### config.mk
export PLATFORM = asap7
export DESIGN_NAME = ram_march_bist
export DESIGN_NICKNAME = d
export VERILOG_FILES = /design/src/rtl/ram_bist_pkg.sv /design/src/rtl/ram_bist_addr_gen.sv /design/src/rtl/ram_march_bist.sv
export SDC_FILE = /design/constraint.sdc
export NUM_CORES = 1
export LEC_CHECK = 0
export CAP_MARGIN = 30
export CORE_MARGIN = 2
export CORE_UTILIZATION = 40
export CORNER = WC
export DETAILED_ROUTE_END_ITERATION = 10
export DONT_BUFFER_PORTS = 1
export GPL_TIMING_DRIVEN = 0
export MAX_ROUTING_LAYER = M5
export PLACE_DENSITY_LB_ADDON = 0.15
export REMOVE_ABC_BUFFERS = 1
export SLEW_MARGIN = 20
export SYNTH_ARGS = -nofsm -noshare
export SYNTH_HDL_FRONTEND = slang
export SYNTH_SLANG_ARGS = --single-unit
### constraint.sdc
# times in ps, capacitances in fF
create_clock -name clk -period 490 [get_ports clk]
set_input_delay 98 -clock clk [delete_from_list [all_inputs] [get_ports clk]]
set_output_delay 98 -clock clk [all_outputs]
set_load 2 [all_outputs]
### src/rtl/ram_bist_pkg.sv
// Shared types and per-element march constants for the RAM march BIST engine.
package ram_bist_pkg;

  localparam int DEF_AW = 3;
  localparam int DEF_DW = 8;

  typedef enum logic [2:0] {IDLE, WR, RD, CK, DONE} state_t;
  typedef enum logic [1:0] {E0, E1, E2, E3} elem_t;

  typedef struct packed {
    logic down;
    logic expect_one;
    logic write_after;
  } elem_cfg_t;

  // E0 is write-only; its write_after bit marks it as a writing element.
  function automatic elem_cfg_t elem_cfg(elem_t e);
    elem_cfg_t c;
    c = '0;
    case (e)
      E0: c = '{down: 1'b0, expect_one: 1'b0, write_after: 1'b1};
      E1: c = '{down: 1'b0, expect_one: 1'b0, write_after: 1'b1};
      E2: c = '{down: 1'b1, expect_one: 1'b1, write_after: 1'b1};
      E3: c = '{down: 1'b1, expect_one: 1'b0, write_after: 1'b0};
      default: c = '0;
    endcase
    return c;
  endfunction

endpackage

### src/rtl/ram_bist_addr_gen.sv
// Up/down address counter: load jumps to the first address of a direction,
// last flags the final address so the counter never runs past 0 or D-1.
module ram_bist_addr_gen #(
  parameter int AW = 3
) (
  input  logic          clk,
  input  logic          nrst,
  input  logic          load,
  input  logic          load_down,
  input  logic          step,
  output logic [AW-1:0] addr,
  output logic          last
);

  localparam logic [AW-1:0] TOP = '1;

  logic [AW-1:0] addr_reg;
  logic          down_reg;

  always_ff @(posedge clk or negedge nrst) begin
    if (!nrst) begin
      addr_reg <= '0;
      down_reg <= 1'b0;
    end else if (load) begin
      addr_reg <= load_down ? TOP : '0;
      down_reg <= load_down;
    end else if (step && !last) begin
      addr_reg <= down_reg ? addr_reg - AW'(1) : addr_reg + AW'(1);
    end
  end

  assign addr = addr_reg;
  assign last = down_reg ? (addr_reg == '0) : (addr_reg == TOP);

endmodule

### src/rtl/ram_march_bist.sv
// March C- BIST initiator for the simple dual-port RAM.
// Optional RAM_BIST_ERRCNT_EN: count mismatches into err_cnt instead of aborting.
module ram_march_bist
  import ram_bist_pkg::*;
#(
  parameter int AW = DEF_AW,
  parameter int DW = DEF_DW
) (
  input  logic          clk,
  input  logic          nrst,
  input  logic          start,
  output logic          busy,
  output logic          done,
  output logic          pass,
  output logic [AW-1:0] fail_addr,
  output logic [1:0]    fail_elem,
`ifdef RAM_BIST_ERRCNT_EN
  output logic [AW+1:0] err_cnt,
`endif
  output logic          ram_ce,
  output logic          ram_we,
  output logic          ram_re,
  output logic [AW-1:0] ram_adr_a,
  output logic [AW-1:0] ram_adr_b,
  output logic [DW-1:0] ram_din,
  input  logic [DW-1:0] ram_dout
);

`ifdef RAM_BIST_ERRCNT_EN
  localparam bit ABORT = 1'b0;
`else
  localparam bit ABORT = 1'b1;
`endif

  state_t        state_reg, state_next;
  elem_t         elem_reg, elem_next;
  elem_cfg_t     cfg;
  logic          ag_load, ag_load_down, ag_step;
  logic [AW-1:0] addr;
  logic          last;
  logic [DW-1:0] expected;
  logic          mismatch, start_acc;
  logic          pass_reg;
  logic [AW-1:0] fail_addr_reg, adr_a_reg, adr_b_reg;
  logic [1:0]    fail_elem_reg;
  logic [DW-1:0] din_reg;

  ram_bist_addr_gen #(.AW(AW)) u_addr_gen (
    .clk       (clk),
    .nrst      (nrst),
    .load      (ag_load),
    .load_down (ag_load_down),
    .step      (ag_step),
    .addr      (addr),
    .last      (last)
  );

  assign cfg       = elem_cfg(elem_reg);
  assign expected  = {DW{cfg.expect_one}};
  assign mismatch  = (state_reg == CK) && (ram_dout != expected);
  assign start_acc = ((state_reg == IDLE) || (state_reg == DONE)) && start;

  always_ff @(posedge clk or negedge nrst) begin
    if (!nrst) begin
      state_reg <= IDLE;
      elem_reg  <= E0;
    end else begin
      state_reg <= state_next;
      elem_reg  <= elem_next;
    end
  end

  always_comb begin
    state_next   = state_reg;
    elem_next    = elem_reg;
    ag_load      = 1'b0;
    ag_load_down = 1'b0;
    ag_step      = 1'b0;
    case (state_reg)
      IDLE, DONE: begin
        if (start) begin
          state_next = WR;
          elem_next  = E0;
          ag_load    = 1'b1;
        end
      end
      WR: begin
        if (last) begin
          state_next   = RD;
          elem_next    = E1;
          ag_load      = 1'b1;
          ag_load_down = elem_cfg(E1).down;
        end else begin
          ag_step = 1'b1;
        end
      end
      RD: state_next = CK;
      CK: begin
        if (mismatch && ABORT) begin
          state_next = DONE;
        end else if (last) begin
          if (elem_reg == E3) begin
            state_next = DONE;
          end else begin
            state_next   = RD;
            elem_next    = elem_t'(elem_reg + 2'd1);
            ag_load      = 1'b1;
            ag_load_down = elem_cfg(elem_next).down;
          end
        end else begin
          state_next = RD;
          ag_step    = 1'b1;
        end
      end
      default: state_next = IDLE;
    endcase
  end

  // Addresses and write data fall back to their held copies when idle.
  always_comb begin
    busy      = (state_reg == WR) || (state_reg == RD) || (state_reg == CK);
    done      = (state_reg == DONE);
    ram_we    = 1'b0;
    ram_re    = 1'b0;
    ram_adr_a = adr_a_reg;
    ram_adr_b = adr_b_reg;
    ram_din   = din_reg;
    case (state_reg)
      WR: begin
        ram_we    = 1'b1;
        ram_adr_a = addr;
        ram_din   = '0;
      end
      RD: begin
        ram_re    = 1'b1;
        ram_adr_b = addr;
      end
      CK: begin
        if (cfg.write_after && !(mismatch && ABORT)) begin
          ram_we    = 1'b1;
          ram_adr_a = addr;
          ram_din   = {DW{~cfg.expect_one}};
        end
      end
      default: ;
    endcase
  end

  assign ram_ce    = busy;
  assign pass      = done & pass_reg;
  assign fail_addr = fail_addr_reg;
  assign fail_elem = fail_elem_reg;

  always_ff @(posedge clk or negedge nrst) begin
    if (!nrst) begin
      adr_a_reg     <= '0;
      adr_b_reg     <= '0;
      din_reg       <= '0;
      pass_reg      <= 1'b0;
      fail_addr_reg <= '0;
      fail_elem_reg <= '0;
    end else begin
      adr_a_reg <= ram_adr_a;
      adr_b_reg <= ram_adr_b;
      din_reg   <= ram_din;
      if (start_acc) begin
        pass_reg      <= 1'b1;
        fail_addr_reg <= '0;
        fail_elem_reg <= '0;
      end else if (mismatch && pass_reg) begin
        pass_reg      <= 1'b0;
        fail_addr_reg <= addr;
        fail_elem_reg <= elem_reg;
      end
    end
  end

`ifdef RAM_BIST_ERRCNT_EN
  logic [AW+1:0] err_cnt_reg;

  always_ff @(posedge clk or negedge nrst) begin
    if (!nrst) begin
      err_cnt_reg <= '0;
    end else if (start_acc) begin
      err_cnt_reg <= '0;
    end else if (mismatch && (err_cnt_reg != '1)) begin
      err_cnt_reg <= err_cnt_reg + (AW+2)'(1);
    end
  end

  assign err_cnt = err_cnt_reg;
`endif

endmodule

==> parameters.txt <==
Parameter                              Value

Detailed routing
  Average wire length per cell after detail routing    around 1.9 um
  Via-per-instance ratio    6.335
  Total via count in the routed design    1533
  Final Routed Wirelength    between 400 and 500 um
  Antenna-violating nets left    0
  DRC violation total after the first TritonRoute iteration    between 50 and 60
  DR pass1 iterations    3
  DRC    0

Synth
  Distinct cells, synth    30
  Adder-cell area share of the yosys netlist    0%
  Post-Syn Instances    roughly 150
  Mapped Avg Cell Area    ~0.15 um^2
  Post-synth design cell area    between 20 and 25 um^2
  Area fraction in and, or, nand and nor cells after synthesis    roughly a fifth
  Compound-cell area share of the yosys netlist    a little over a fifth
  Ys Warns    1
  Dominant combinational cell family by area after synthesis    compound AO/OA/AOI/OAI gates
  Xor/xnor cell area share of the yosys netlist    1.463%
  Proportion of register bits with asynchronous set or reset after synthesis    100.0%
  Part of the Yosys area used for sequential elements    50.13%
  Flip-flop and latch count after synthesis    29
  Most used flip-flop cell after synthesis    DFFASRHQNx1_ASAP7_75t_R

CTS
  Clock latency on the worst-skew pair    between 70 and 80 ps
  Master cell of the clock root buffer    BUFx2_ASAP7_75t_R
  Clock-pin slew reported for the worst setup and hold paths after clock tree synthesis    between 40 and 50 ps
  Number of levels in the clock H-tree    2
  Clock tree from TritonCTS    done
  Inserted Clock Buffers    5
  CTS Buffer Depth    2
  Clock sink count    29

Final layout
  Antenna Diode Count    0
  Commonest cells after routing, fill and taps aside    DFFASRHQNx1_ASAP7_75t_R, TIEHIx1_ASAP7_75t_R, BUFx2_ASAP7_75t_R
  Share of final-layout standard cells stronger than drive strength 1    between 20 and 30%
  Flip-flop count of the largest register after layout    8
  Post-route standard cell area excluding fillers    approximately 26 um^2
  Area growth from synthesis to final layout    19.55%
  Layout net count    200

Timing
  Final critical-path share of the clock period    113.2%
  Final count of pins violating max slew    0
  Max Fclk    1803 MHz
  Max-slew headroom at the worst pin    approximately two fifths
  Final setup skew    just under 7 ps
  Minimum clock period    approximately 550 ps
  Final setup slack of the worst path    -64.57 ps
  Count of endpoints failing setup in the final report    12
  Worst Tran Pin Value    between 150 and 200 ps
  Unrepaired setup endpoints after global routing    true
  Final Hold Vio Count    0

Power and ir drop
  Power density over cell area    around 11000 nW/um^2
  Lkg Pwr    245.6 nW
  VDD IR max    between 0.0015 and 0.002 V
  Overall power    277.8 uW

Critical path
  Maximum fanout along the worst path    8
  CP Capture Type    output port
  Cell-by-cell listing of the critical path    INVx2 -> AND4x2 -> NOR2x2 -> OR4x2 -> OAI21x1
  Worst Path Required    between 300 and 400 ps
  Cell at the slowest stage of the critical path    DFFASRHQNx1_ASAP7_75t_R
  Worst setup SP type    flip-flop
  Arrival time at the worst endpoint    roughly 460 ps
  Worst path buffer plus inverter count    1
  Crit path kind    reg -> out
  Maximum single-stage delay on the critical path    121 ps
  Family with the most delay on the worst path    simple AND/OR/NAND/NOR gates

Job
  Reported max-cap violation count    0

Die
  I/O pin total    36
  Area of the core    just over 50 um^2
  Die extent in y    11.40 um
  Die width    11.40 um
  Overall die area    130.1 um^2
  Initial standard-cell utilization of the core    a little over two fifths
  Number of placement rows    26

Hold path
  HP Class    in -> reg

Global routing
  First-pass GRT wire length    approximately 710 um
  Total global-route track usage    approximately 5.4%
  Vias in the first global route    roughly 1400
  GR M2 Demand/Resource    approximately 8.3%
  Fraction of M4 tracks used by global routing    under 10%
  M3 demand-to-capacity share in global routing    7.913%
  Largest net degree at the start of global routing    30
  Final global-route overflow total    0
  Most utilized layer in the global route result    M2

Placement
  Total half-perimeter wirelength after legalization and detailed placement    between 300 and 400 um
  Standard cell area after detailed placement    24.16 um^2
  IO Port Bufs    0
  Final weighted congestion in routability-driven placement    roughly 0.55

Status
  Outcome    complete, but fails checks
  Violated checks    negative setup slack
-- cells in the mapped netlist, types with 4 or more instances --
cell type                number  area [um^2]
DFFASRHQNx1_ASAP7_75t_R      29        10.99
INVx1_ASAP7_75t_R            14       0.6124
AO21x1_ASAP7_75t_R           13        1.137
AND3x1_ASAP7_75t_R           11       0.9623
NAND2x1_ASAP7_75t_R          10       0.8748
OAI21x1_ASAP7_75t_R          10        1.166
OA21x2_ASAP7_75t_R            8       0.8165
OR4x1_ASAP7_75t_R             6       0.6124
AND2x2_ASAP7_75t_R            5       0.4374
INVx2_ASAP7_75t_R             4       0.2333
OR3x1_ASAP7_75t_R             4       0.3499
-- metrics by stage --
stage / hold slack (ps) / std cells / setup slack, ps / setup TNS (ps) / util (%)
4_1_cts: 24.85 / 236 / -73.14 / -804.2 / 49.86
5_1_grt: 21.70 / 242 / -87.50 / -946.4 / 50.85
3_5_place_dp: 71.34 / 221 / -27.58 / -214.8 / 46.86
2_1_floorplan: 69.75 / 169 / 8.742 / 0 / -
6_report: 26.03 / 242 / -64.57 / -693.6 / 50.85
3_3_place_gp: 71.08 / 221 / -20.24 / -159.0 / 46.86
-- layout make-up --
type | instances | area, um^2
well taps | 52 | 1.516
inverters | 20 | 1.006
clock buffers | 8 | 0.8456
multi-input cells | 91 | 9.477
fillers | 287 | 25.34
repair buffers | 13 | 1.108
flip-flops and latches | 29 | 10.99
tie cells | 29 | 1.268
-- what timing repair did --
action                     4_1_cts  5_1_grt
pin swaps                        4        2
hold buffers                     1        0
hold endpoints to repair        29        0
setup buffers                    6        7
gates resized for setup          4        0
setup endpoints to repair       16       17
-- worst paths after layout --
kind	from	to	slack (ps)	cells after the start
worst min-delay path	start	state_reg[2]	26	2
worst min register to register	din_reg[6]	din_reg[6]	89	1
worst max register to register	u_addr_gen.addr[2]	u_addr_gen.addr[0]	30	6
max in group asynchronous	nrst	u_addr_gen.down_reg	388	1
min in group asynchronous	nrst	fail_elem[1]	52	1
worst max-delay path	elem_reg[1]	ram_din[0]	-65	5
-- power breakdown --
group	internal, mW	total (mW)	switching (mW)
sequential	0.0743	0.0888	0.0144
clock	0.0230	0.0419	0.0189
combinational	0.0636	0.147	0.0833
total	0.161	0.278	0.117
-- worst register-to-register path: stages (launching register included) --
cell,delay (ps)
DFFASRHQNx1_ASAP7_75t_R,123
INVx2_ASAP7_75t_R,32
OR4x1_ASAP7_75t_R,66
AND2x2_ASAP7_75t_R,41
OR5x2_ASAP7_75t_R,101
BUFx2_ASAP7_75t_R,41
AOI22x1_ASAP7_75t_R,21
-- cells by family after synthesis --
logic type	after synthesis
buffers and inverters	25
other	1
AOI/OAI and AO/OA	43
and+or+nand+nor	46
DFF	29
xor gates and xnor gates	2
-- metal layers --
layer / share of wire [%] / wire [um]
M3: 46 / 213
M4: 10 / 47
M5: 6.8 / 31
M7: 0 / 0
M2: 36 / 167
M6: 0 / 0
Power figures use the tool's default switching activity.
